File: src/rtl/ltc_reader.sv
`timescale 1ns/1ps
// ltc_reader: decodes a biphase-mark SMPTE LTC stream into BCD timecode fields.
// Transition intervals are timed in clk cycles, classified as half or full
// cells, and decoded bits are shifted LSB-first into an 80-bit frame register.
// A sync word seen after a full frame of bits latches the fields.
module ltc_reader #(
    parameter int unsigned CLK_HZ = 10_000_000,
    parameter int unsigned T_MIN  = CLK_HZ / 12000,
    parameter int unsigned T_THR  = CLK_HZ / 3000,
    parameter int unsigned T_OUT  = CLK_HZ / 1000,
    parameter int unsigned CNT_W  = 16
) (
    input  logic       clk,
    input  logic       reset_n,
    input  logic       ltc_in,
    output logic       locked,
    output logic       frame_valid,
    output logic       drop_frame,
    output logic [5:0] hours,
    output logic [6:0] minutes,
    output logic [6:0] seconds,
    output logic [5:0] frames
);

    localparam logic [CNT_W-1:0] T_MIN_C    = CNT_W'(T_MIN);
    localparam logic [CNT_W-1:0] T_THR_C    = CNT_W'(T_THR);
    localparam logic [CNT_W-1:0] T_OUT_C    = CNT_W'(T_OUT);
    localparam logic [15:0]      SYNC_WORD  = 16'hBFFC;
    localparam logic [6:0]       FRAME_BITS = 7'd80;

    logic             sync1_r, sync2_r, prev_r;
    logic [CNT_W-1:0] cnt_r;
    logic [79:0]      sr_r;
    logic [6:0]       bit_cnt_r;
    logic             half_pending_r;
    logic             lock_r;
    logic             accept_r;

    logic             edge_s;
    logic             emit_s;
    logic             bit_s;
    logic             error_s;
    logic             accept_s;
    logic             half_next_s;
    logic             lock_next_s;
    logic [CNT_W-1:0] cnt_next_s;
    logic [79:0]      sr_next_s;
    logic [6:0]       bit_cnt_next_s;

    // Synchronise ltc_in and keep the previous sample for edge detection.
    always_ff @(posedge clk or negedge reset_n) begin
        if (!reset_n) begin
            sync1_r <= 1'b0;
            sync2_r <= 1'b0;
            prev_r  <= 1'b0;
        end else begin
            sync1_r <= ltc_in;
            sync2_r <= sync1_r;
            prev_r  <= sync2_r;
        end
    end

    // Classify each interval, decide emitted bits, errors and sync acceptance.
    always_comb begin
        edge_s         = sync2_r ^ prev_r;
        emit_s         = 1'b0;
        bit_s          = 1'b0;
        error_s        = 1'b0;
        accept_s       = 1'b0;
        half_next_s    = half_pending_r;
        lock_next_s    = lock_r;
        cnt_next_s     = cnt_r;
        sr_next_s      = sr_r;
        bit_cnt_next_s = bit_cnt_r;

        if (edge_s) begin
            cnt_next_s = {CNT_W{1'b0}};
            if (cnt_r == T_OUT_C) begin
                // First transition after silence only establishes phase.
                half_next_s = 1'b0;
            end else if (cnt_r < T_MIN_C) begin
                error_s = 1'b1;
            end else if (cnt_r < T_THR_C) begin
                if (half_pending_r) begin
                    emit_s      = 1'b1;
                    bit_s       = 1'b1;
                    half_next_s = 1'b0;
                end else begin
                    half_next_s = 1'b1;
                end
            end else begin
                if (half_pending_r) begin
                    // A full cell cannot follow an unpaired half cell.
                    error_s = 1'b1;
                end else begin
                    emit_s = 1'b1;
                    bit_s  = 1'b0;
                end
            end
        end else begin
            if (cnt_r == T_OUT_C) begin
                cnt_next_s = cnt_r;
            end else begin
                cnt_next_s = cnt_r + CNT_W'(1);
                // Reaching the saturation value means the stream has gone quiet.
                if (cnt_r == T_OUT_C - CNT_W'(1)) begin
                    error_s = 1'b1;
                end else begin
                    error_s = 1'b0;
                end
            end
        end

        if (error_s) begin
            half_next_s    = 1'b0;
            bit_cnt_next_s = 7'd0;
            lock_next_s    = 1'b0;
        end else if (emit_s) begin
            sr_next_s      = {bit_s, sr_r[79:1]};
            bit_cnt_next_s = (bit_cnt_r == FRAME_BITS) ? FRAME_BITS : bit_cnt_r + 7'd1;
            if ((sr_next_s[79:64] == SYNC_WORD) && (bit_cnt_next_s >= FRAME_BITS)) begin
                accept_s       = 1'b1;
                bit_cnt_next_s = 7'd0;
                lock_next_s    = 1'b1;
            end else if ((bit_cnt_next_s == FRAME_BITS) && lock_r) begin
                // A whole frame went by without a sync word.
                lock_next_s = 1'b0;
            end else begin
                lock_next_s = lock_r;
            end
        end else begin
            sr_next_s = sr_r;
        end
    end

    // Decoder state registers.
    always_ff @(posedge clk or negedge reset_n) begin
        if (!reset_n) begin
            cnt_r          <= T_OUT_C;
            sr_r           <= 80'd0;
            bit_cnt_r      <= 7'd0;
            half_pending_r <= 1'b0;
            lock_r         <= 1'b0;
            accept_r       <= 1'b0;
        end else begin
            cnt_r          <= cnt_next_s;
            sr_r           <= sr_next_s;
            bit_cnt_r      <= bit_cnt_next_s;
            half_pending_r <= half_next_s;
            lock_r         <= lock_next_s;
            accept_r       <= accept_s;
        end
    end

    // Registered outputs: fields latch whole from the frame register on accept.
    always_ff @(posedge clk or negedge reset_n) begin
        if (!reset_n) begin
            locked      <= 1'b0;
            frame_valid <= 1'b0;
            drop_frame  <= 1'b0;
            hours       <= 6'd0;
            minutes     <= 7'd0;
            seconds     <= 7'd0;
            frames      <= 6'd0;
        end else begin
            locked      <= lock_r;
            frame_valid <= accept_r;
            if (accept_r) begin
                drop_frame <= sr_r[10];
                hours      <= {sr_r[57:56], sr_r[51:48]};
                minutes    <= {sr_r[42:40], sr_r[35:32]};
                seconds    <= {sr_r[26:24], sr_r[19:16]};
                frames     <= {sr_r[9:8],   sr_r[3:0]};
            end else begin
                drop_frame <= drop_frame;
                hours      <= hours;
                minutes    <= minutes;
                seconds    <= seconds;
                frames     <= frames;
            end
        end
    end

endmodule

File: config.mk
export PLATFORM = asap7
export DESIGN_NAME = ltc_reader
export DESIGN_NICKNAME = d
export VERILOG_FILES = /design/src/rtl/ltc_reader.sv
export SDC_FILE = /design/constraint.sdc
export NUM_CORES = 1
export LEC_CHECK = 0
export BUFFER_PORTS_ARGS = -buffer_cell BUFx2_ASAP7_75t_R
export CORE_UTILIZATION = 55
export CORNER = BC
export CTS_CLUSTER_DIAMETER = 30
export CTS_CLUSTER_SIZE = 30
export DETAILED_ROUTE_END_ITERATION = 6
export PLACE_DENSITY = 0.79
export SETUP_SLACK_MARGIN = 2.0
export SLEW_MARGIN = 20
export SYNTH_ARGS = -nofsm -noshare
export SYNTH_HDL_FRONTEND = slang
export SYNTH_SLANG_ARGS = --single-unit
File: constraint.sdc
# times in ps, capacitances in fF
create_clock -name clk -period 686 [get_ports clk]
set_input_delay 34.3 -clock clk [delete_from_list [all_inputs] [get_ports clk]]
set_output_delay 34.3 -clock clk [all_outputs]
set_load 1 [all_outputs]
==> results of run 1 <==
-- kinds of logic after synthesis --
group                  after synthesis  share of synthesized area
AND/OR/NAND/NOR                    197                      0.194
AO/OA/AOI/OAI                      142                      0.171
flip-flops                         138                      0.571
buffers and inverters               99                     0.0573
XOR/XNOR                             4                    0.00700
other                                1                   0.000477
-- area by class of cell --
cell class	instances	share of cell area
flip-flops and latches	138	0.487
multi-input cells	343	0.317
inverters	71	0.0289
clock inverters	8	0.00638
well taps	94	0.0255
clock buffers	24	0.0429
repair buffers	44	0.0364
tie cells	138	0.0562
-- metrics by stage --
| stage | worst slack, ps | std cells | cell area, um^2 |
|---|---|---|---|
| after floorplan | 421 | 718 | 97.6 |
| after global placement | 314 | 819 | 101 |
| after detailed placement | 342 | 822 | 102 |
| after CTS | 339 | 860 | 107 |
| after global routing | 324 | 860 | 107 |
| final | 334 | 860 | 107 |
-- state kept, by name, indices dropped and copies added, names as in the netlist, 6 cells and up --
| signal | cells |
|---|---|
| frames | 6 |
| hours | 6 |
| seconds | 7 |
| sr_r | 80 |
| cnt_r | 16 |
| bit_cnt_r | 7 |
| minutes | 7 |
-- placed cells by master (no fill, tap or decap), drive strengths merged, types with 2 or more instances in the layout --
cell,Yosys,layout
DFFASRHQN,138,138
TIEHI,1,138
INV,71,79
NAND2,76,76
BUF,28,68
OA21,63,63
AND2,55,55
AOI21,47,47
AND3,23,23
OR2,10,10
AO21,10,10
OR3,9,9
OR4,7,7
OAI21,6,6
AO221,6,6
NOR2,5,5
AND4,4,4
OA211,4,4
AND5,3,3
AO32,3,3
XOR2,3,3
OR5,2,2
NAND3,2,2
-- repair_timing --
| action | CTS | global route |
|---|---|---|
| setup buffers | 0 | 0 |
| hold buffers | 6 | 0 |
| endpoints found under the hold margin | 18 | 0 |
-- power groups by stage --
stage / logic [W] / registers [W] / clock network [W]
finish: 0.0000363 / 0.000181 / 0.000315
global route: 0.0000386 / 0.000182 / 0.000327
CTS: 0.0000359 / 0.000181 / 0.000318
detailed placement: 0.0000350 / 0.000185 / 0
global placement: 0.0000327 / 0.000185 / 0
floorplan: 0.0000270 / 0.000184 / 0
-- tightest hold or removal path, cell delays in order --
cell	delay [ps]
BUFx2	10
BUFx2	12
BUFx3	15
BUFx16f	18
-- worst min path at each step --
stage | from | to | slack [ps] | cells past startpoint
after floorplan | reset_n | cnt_r[10]$_DFFE_PN1P_ | 9 | 0
after CTS | reset_n | seconds[1]$_DFFE_PN0P_ | 6 | 4
after global placement | sync1_r$_DFF_PN0_ | sync2_r$_DFF_PN0_ | 32 | 1
after global routing | ltc_in | sync1_r$_DFF_PN0_ | 5 | 4
after detailed placement | sync1_r$_DFF_PN0_ | sync2_r$_DFF_PN0_ | 32 | 1
final | reset_n | seconds[1]$_DFFE_PN0P_ | 5 | 4
-- routing by layer --
metal	global-route usage	part of all wire	vias to the layer above	wire [um]
M1	-	-	2099	-
M2	0.183	0.39	3082	518
M3	0.159	0.52	262	697
M4	0.0207	0.077	26	104
M5	0.0221	0.017	0	23
M6	0	0	0	0
M7	0	0	-	0
==> run metrics, run 1 <==
status=finished, final reports clean; Fmax=2840 MHz; nets=756; Clock power frac=0.591; Fin Clk Skew=4.35 ps; min cycle time layout=352 ps; Seq/Total Area, Yosys=0.571; Top cell by count, worst path=AO21x1; Yosys cell types=31; flops & latches, synth=138; Critical Path End Type=flop; CTS Buf Count=17; share of layout cells above drive strength 1=0.282; Die Area=222 um^2; Critical Path Fanout Max=42; HP Class=in2async; RSZ-0062 raised after global routing=no; global-route wire length before repair=2360 um; Final setup viols=0; HPWL Detailed=905 um; VDD IR max=2.14 mV; Layout Area Growth over Synthesis=17.2%; Starting Density=0.562; Sink Count=138; Die Wd=14.9 um; Avg WL per Cell=1.56 um; switch share=0.287; top post-synthesis cells by area=DFFASRHQNx1 (57%), NAND2x1 (7.3%), OA21x2 (7.0%); I/O Pins=32; global placer's final weighted congestion=0.534; Leakage=52.6 nW; max incr delay on CP=76 ps; latest clock arrival within the worst-skew pair=63 ps; Slowest-stage cell, CP=AO21x2; Worst-Margin Slew=161 ps; flop-to-flop setup slack=334 ps; # fillers=803; number of routed nets with antenna violations=0; Syn Area/Cell=0.158 um^2; First DRT Iteration DRCs=236; DIE HEIGHT=14.9 um; ys async rst share=1.00; CP Cell Sequence=AND5x1, AO21x1, AO21x1, AO21x1, AO21x2, BUFx3, NAND2x1, OA21x2; post-cts repair resize count=0; GRT Overall Usage=0.0783; # port buffers=31; area of the multi-input gates=34.1 um^2; worst setup path endpoint=sr_r[7]$_DFFE_PN0P_; biggest area consumer among synthesized cells=DFFASRHQNx1; Vias/cell=6.36; CP arrival=399 ps; Syn. warnings=1; CTS tree=built; first-pass iteration count of the detailed router=4; core box area=163 um^2; Mapped Area=91.7 um^2; power per standard cell area=4950 nW/um^2; Setup TNS Final=0 ps; Max-Cap Viols=0; # H-tree levels=4; Mapped Cells=581; register area=52.3 um^2; Reg clk slew, reported paths=12 ps; clock root buffer=BUFx4; Rows=47; Slew HR=0.498; Yosys top cell area share=0.571; family with the most delay on the worst path=compound AO/OA/AOI/OAI gates; largest net degree at the start of global routing=58; total power=0.000532 W; count leader, synth=DFFASRHQNx1; Crit. Startpoint=cnt_r[7]$_DFFE_PN0P_; total grt overflow=0; final routed DRC violation total=0; WP data required=732 ps; final hold slack=4.63 ps; Synth top cells by count=DFFASRHQNx1 (138), NAND2x1 (76), INVx1 (71); fin util=0.659; Clock Tree Buf Depth=2; WS Path Type=reg2reg; Main synth FF type=DFFASRHQNx1; Flop pwr share=0.341; Slew Viols, Final=0; WP buf/inv=1; Crit path depth=8; combinational share of power=0.068; final wirelength=1340 um; Psw=0.000153 W; fin crit share=0.514; RR Startpoint=cnt_r[7]$_DFFE_PN0P_; Critical R2R Capture=sr_r[7]$_DFFE_PN0P_; P_int=0.000379 W; via count=5,469; Worst setup SP type=flop; ant diodes=0; final hold viol count=0; vias in the first global route=5,180; R2R cell count=8
Power figures use the tool's default switching activity.
==> run 2, diff against run 1 <==
clock period = 340 ps   (was 686 ps; I/O delays follow)
==> run metrics, run 2 (synthesis results as in run 1) <==
status=finished, final reports clean; Critical R2R Capture=sr_r[66]$_DFFE_PN0P_; # port buffers=31; P_int=0.000747 W; Critical Path Fanout Max=96; WP buf/inv=1; Leakage=52.7 nW; total power=0.00106 W; clock root buffer=BUFx4; Top cell by count, worst path=AOI21x1; via count=5,523; Vias/cell=6.43; Worst-Margin Slew=195 ps; final wirelength=1310 um; ant diodes=0; core box area=163 um^2; DIE HEIGHT=14.9 um; max incr delay on CP=56 ps; Largest register FFs=80; CTS Buf Count=17; WS Path Type=reg2reg; Inst Count DP=820; Avg WL per Cell=1.52 um; # H-tree levels=4; Worst setup SP type=flop; Rows=47; Critical Path End Type=flop; latest clock arrival within the worst-skew pair=61 ps; HPWL Detailed=856 um; power per standard cell area=9840 nW/um^2; Fin Clk Skew=3.91 ps; RR Startpoint=cnt_r[13]$_DFFE_PN1P_; Setup TNS Final=0 ps; family with the most delay on the worst path=simple AND/OR/NAND/NOR gates; largest net degree at the start of global routing=106; post-cts repair resize count=0; worst setup path endpoint=sr_r[66]$_DFFE_PN0P_; final instance area=107 um^2; GRT Overall Usage=0.0759; area of the multi-input gates=34.1 um^2; HP Class=in2reg; Crit. Startpoint=cnt_r[13]$_DFFE_PN1P_; global-route wire length before repair=2310 um; biggest regs=sr_r: 80 flops, cnt_r: 16 flops; # fillers=783; VDD IR max=3.63 mV; fin crit share=0.942; share of layout cells above drive strength 1=0.281; RSZ-0062 raised after global routing=no; CP arrival=365 ps; Max-Cap Viols=0; Die Area=222 um^2; final hold viol count=0; Clock power frac=0.586; WP data required=384 ps; DP Area=101 um^2; global placer's final weighted congestion=0.534; nets=756; Psw=0.000308 W; Slew Viols, Final=0; Clock Tree Buf Depth=2; flop-to-flop setup slack=20 ps; first-pass iteration count of the detailed router=3; largest register by flop count=sr_r; Flop pwr share=0.347; Layout Area Growth over Synthesis=16.9%; total grt overflow=0; CP Cell Sequence=AND4x1, AND3x1, OAI22x1, NAND2x1, AOI21x1, BUFx24, AND2x2, AOI21x1; min cycle time layout=320 ps; final routed DRC violation total=0; final cell count without fillers=859; Fmax=3120 MHz; number of routed nets with antenna violations=0; Starting Density=0.562; CTS tree=built; Slowest-stage cell, CP=DFFASRHQNx1; register area=52.3 um^2; switch share=0.292; final hold slack=3.22 ps; commonest cells after routing, fill and taps aside=DFFASRHQNx1 (138), TIEHIx1 (138), NAND2x1 (76); combinational share of power=0.067; Reg clk slew, reported paths=11 ps; Final setup viols=0; R2R cell count=8; I/O Pins=32; Crit path depth=8; Die Wd=14.9 um; vias in the first global route=5,092; Slew HR=0.391; First DRT Iteration DRCs=171; Sink Count=138
-- run 2: cell count changes in the layout (fill, tap and decap cells not counted) --
cell	delta
BUFx10	-1
BUFx8	-1
INVx5	-1
BUFx16f	-2
BUFx2	+1
BUFx3	-3
INVx4	+1
BUFx24	+1
BUFx6f	+3
INVx3	+1
-- run 2: metal layers --
| metal | global-route usage | routed length [um] | share of wire |
|---|---|---|---|
| M4 | 0.0186 | 83 | 0.063 |
| M3 | 0.148 | 659 | 0.50 |
| M6 | 0 | 0 | 0 |
| M7 | 0 | 0 | 0 |
| M5 | 0.0214 | 23 | 0.018 |
| M2 | 0.186 | 542 | 0.41 |
-- run 2: power by group through the flow --
stage                     clock network [W]  registers, W  logic [W]
after floorplan                           0      0.000371  0.0000544
after global placement                    0      0.000373  0.0000663
after detailed placement                  0      0.000374  0.0000676
after CTS                          0.000624      0.000366  0.0000696
after global routing               0.000644      0.000366  0.0000750
final                              0.000619      0.000366  0.0000705
-- run 2: cell type report --
cell class / count / area share
clock inverter: 9 / 0.00694
multi-input combinational: 343 / 0.318
clock buffer: 22 / 0.0407
tie: 138 / 0.0563
inverter: 71 / 0.0290
tap: 94 / 0.0256
timing repair buffer: 44 / 0.0356
sequential: 138 / 0.488
-- run 2: per-stage QoR --
step                worst slack [ps]   util
floorplan                       75.0      -
global placement                66.9  0.622
detailed placement              63.0  0.622
CTS                             60.8  0.657
global route                    30.9  0.657
finish                          19.8  0.657
-- run 2: worst min-delay path: cells and delay by family --
family	cells	cell delay, ps
buffers and inverters	5	59
-- run 2: worst min-delay path by stage --
stage	from	end	slack (ps)	depth (start not counted)
6_report	ltc_in	sync1_r$_DFF_PN0_	3	5
5_1_grt	ltc_in	sync1_r$_DFF_PN0_	0.2	5
4_1_cts	ltc_in	sync1_r$_DFF_PN0_	0.9	5
3_5_place_dp	ltc_in	sync1_r$_DFF_PN0_	18	1
3_3_place_gp	ltc_in	sync1_r$_DFF_PN0_	18	1
2_1_floorplan	reset_n	cnt_r[10]$_DFFE_PN1P_	-9	0
-- run 2: repair_timing --
action	CTS	global route
endpoints found under the hold margin	34	1
hold buffers	7	1
endpoints found under the setup margin	0	0
setup buffers	0	0
==> run 3, diff against run 2 <==
CORE_MARGIN = 1.2   (was unset)
CTS_CLUSTER_DIAMETER = 50   (was 30)
==> run metrics, run 3 (synthesis results as in run 1) <==
status=finished, final reports clean; DIE HEIGHT=15.3 um; Fin Clk Skew=6.04 ps; HPWL Detailed=895 um; power per standard cell area=10,200 nW/um^2; largest register by flop count=sr_r; Layout Area Growth over Synthesis=18.1%; max incr delay on CP=57 ps; HP Class=in2reg; Final setup viols=0; hold path startpoint=ltc_in; Clock Tree Buf Depth=2; Critical R2R Capture=sr_r[77]$_DFFE_PN0P_; I/O Pins=32; Starting Density=0.562; latest clock arrival within the worst-skew pair=63 ps; RSZ-0062 raised after global routing=no; biggest regs=sr_r: 80 flops, cnt_r: 16 flops; Slowest-stage cell, CP=DFFASRHQNx1; commonest cells after routing, fill and taps aside=DFFASRHQNx1 (138), TIEHIx1 (138), NAND2x1 (76); post-cts repair resize count=0; WS Path Type=reg2reg; first-pass iteration count of the detailed router=4; Worst setup SP type=flop; nets=759; Slew HR=0.562; Reg clk slew, reported paths=12 ps; Sink Count=138; # port buffers=31; Max-Cap Viols=0; total grt overflow=0; CP arrival=348 ps; flop-to-flop setup slack=37 ps; First DRT Iteration DRCs=177; Leakage=53.9 nW; number of routed nets with antenna violations=0; RR Startpoint=cnt_r[13]$_DFFE_PN1P_; Rows=47; Setup TNS Final=0 ps; fin crit share=0.892; Critical Path Fanout Max=96; R2R cell count=8; CTS tree=built; Place WS=60.4 ps; global-route wire length before repair=2380 um; clock root buffer=BUFx4; Die Area=234 um^2; fin util=0.663; Slew Viols, Final=0; Worst Hold Path EP=sync1_r$_DFF_PN0_; largest net degree at the start of global routing=97; final hold viol count=0; Largest register FFs=80; final wirelength=1350 um; via count=5,562; CTS Buf Count=17; Worst-Margin Slew=140 ps; Vias/cell=6.44; Hold Path Cell Cnt=5; core box area=163 um^2; vias in the first global route=5,195; Avg WL per Cell=1.56 um; final instance area=108 um^2; Top cell by count, worst path=AOI21x1; final worst slack=36.6 ps; Fmax=3300 MHz; final routed DRC violation total=0; # H-tree levels=4; GRT Overall Usage=0.0765; VDD IR max=3.77 mV; min cycle time layout=303 ps; CP Cell Sequence=AND4x1, AND3x1, OAI22x1, NAND2x1, AOI21x1, BUFx24, AND2x2, AOI21x1; DP Area=102 um^2; WP data required=385 ps; Critical Path End Type=flop; global placer's final weighted congestion=0.512; Die Wd=15.3 um; share of layout cells above drive strength 1=0.285; ant diodes=0
run 3: worst max path at each step:
stage | startpoint | endpoint | slack, ps | depth (start not counted)
6_report | cnt_r[13]$_DFFE_PN1P_ | sr_r[77]$_DFFE_PN0P_ | 37 | 8
4_1_cts | cnt_r[0]$_DFFE_PN0P_ | cnt_r[15]$_DFFE_PN0P_ | 60 | 7
2_1_floorplan | cnt_r[1]$_DFFE_PN0P_ | cnt_r[15]$_DFFE_PN0P_ | 75 | 7
3_3_place_gp | cnt_r[0]$_DFFE_PN0P_ | cnt_r[15]$_DFFE_PN0P_ | 67 | 7
5_1_grt | cnt_r[13]$_DFFE_PN1P_ | sr_r[77]$_DFFE_PN0P_ | 33 | 8
3_5_place_dp | cnt_r[0]$_DFFE_PN0P_ | cnt_r[15]$_DFFE_PN0P_ | 60 | 7
run 3: where the power goes:
part           switching (W)  internal (W)
logic              0.0000463     0.0000239
clock network       0.000262      0.000407
registers          0.0000135      0.000353
total               0.000322      0.000784
run 3: repair_timing:
action / 4_1_cts / 5_1_grt
setup buffers: 0 / 0
endpoints found under the hold margin: 32 / 0
hold buffers: 7 / 0
run 3: per-stage QoR:
step                cells  hold slack, ps  total power (W)
floorplan             718           -8.79         0.000425
global placement      824            18.4         0.000439
detailed placement    824            18.2         0.000441
CTS                   863           0.290          0.00111
global route          863           0.215          0.00114
finish                863            3.07          0.00111
run 3: worst max-delay path, delay by kind of cell (launching register included):
kind	cells	cell delay, ps
simple gates	4	129
flops	1	57
buf+inv	1	26
compound gates	3	42
run 3: layout make-up:
| class | count | area (um^2) |
|---|---|---|
| fill | 774 | 54.9 |
| timing repair buffer | 47 | 4.16 |
| tie | 138 | 6.04 |
| clock inverter | 9 | 1.08 |
| sequential | 138 | 52.3 |
| tap | 94 | 2.74 |
| inverter | 71 | 3.11 |
| clock buffer | 23 | 4.71 |
| multi-input combinational | 343 | 34.1 |
run 3: routing by layer:
metal	vias up	track usage	share of wire	wire length (um)
M7	-	0	0	0
M6	0	0	0	0
M5	0	0.0204	0.017	23
M4	25	0.0264	0.080	108
M3	258	0.152	0.51	689
M2	3174	0.177	0.39	529
M1	2105	-	-	-
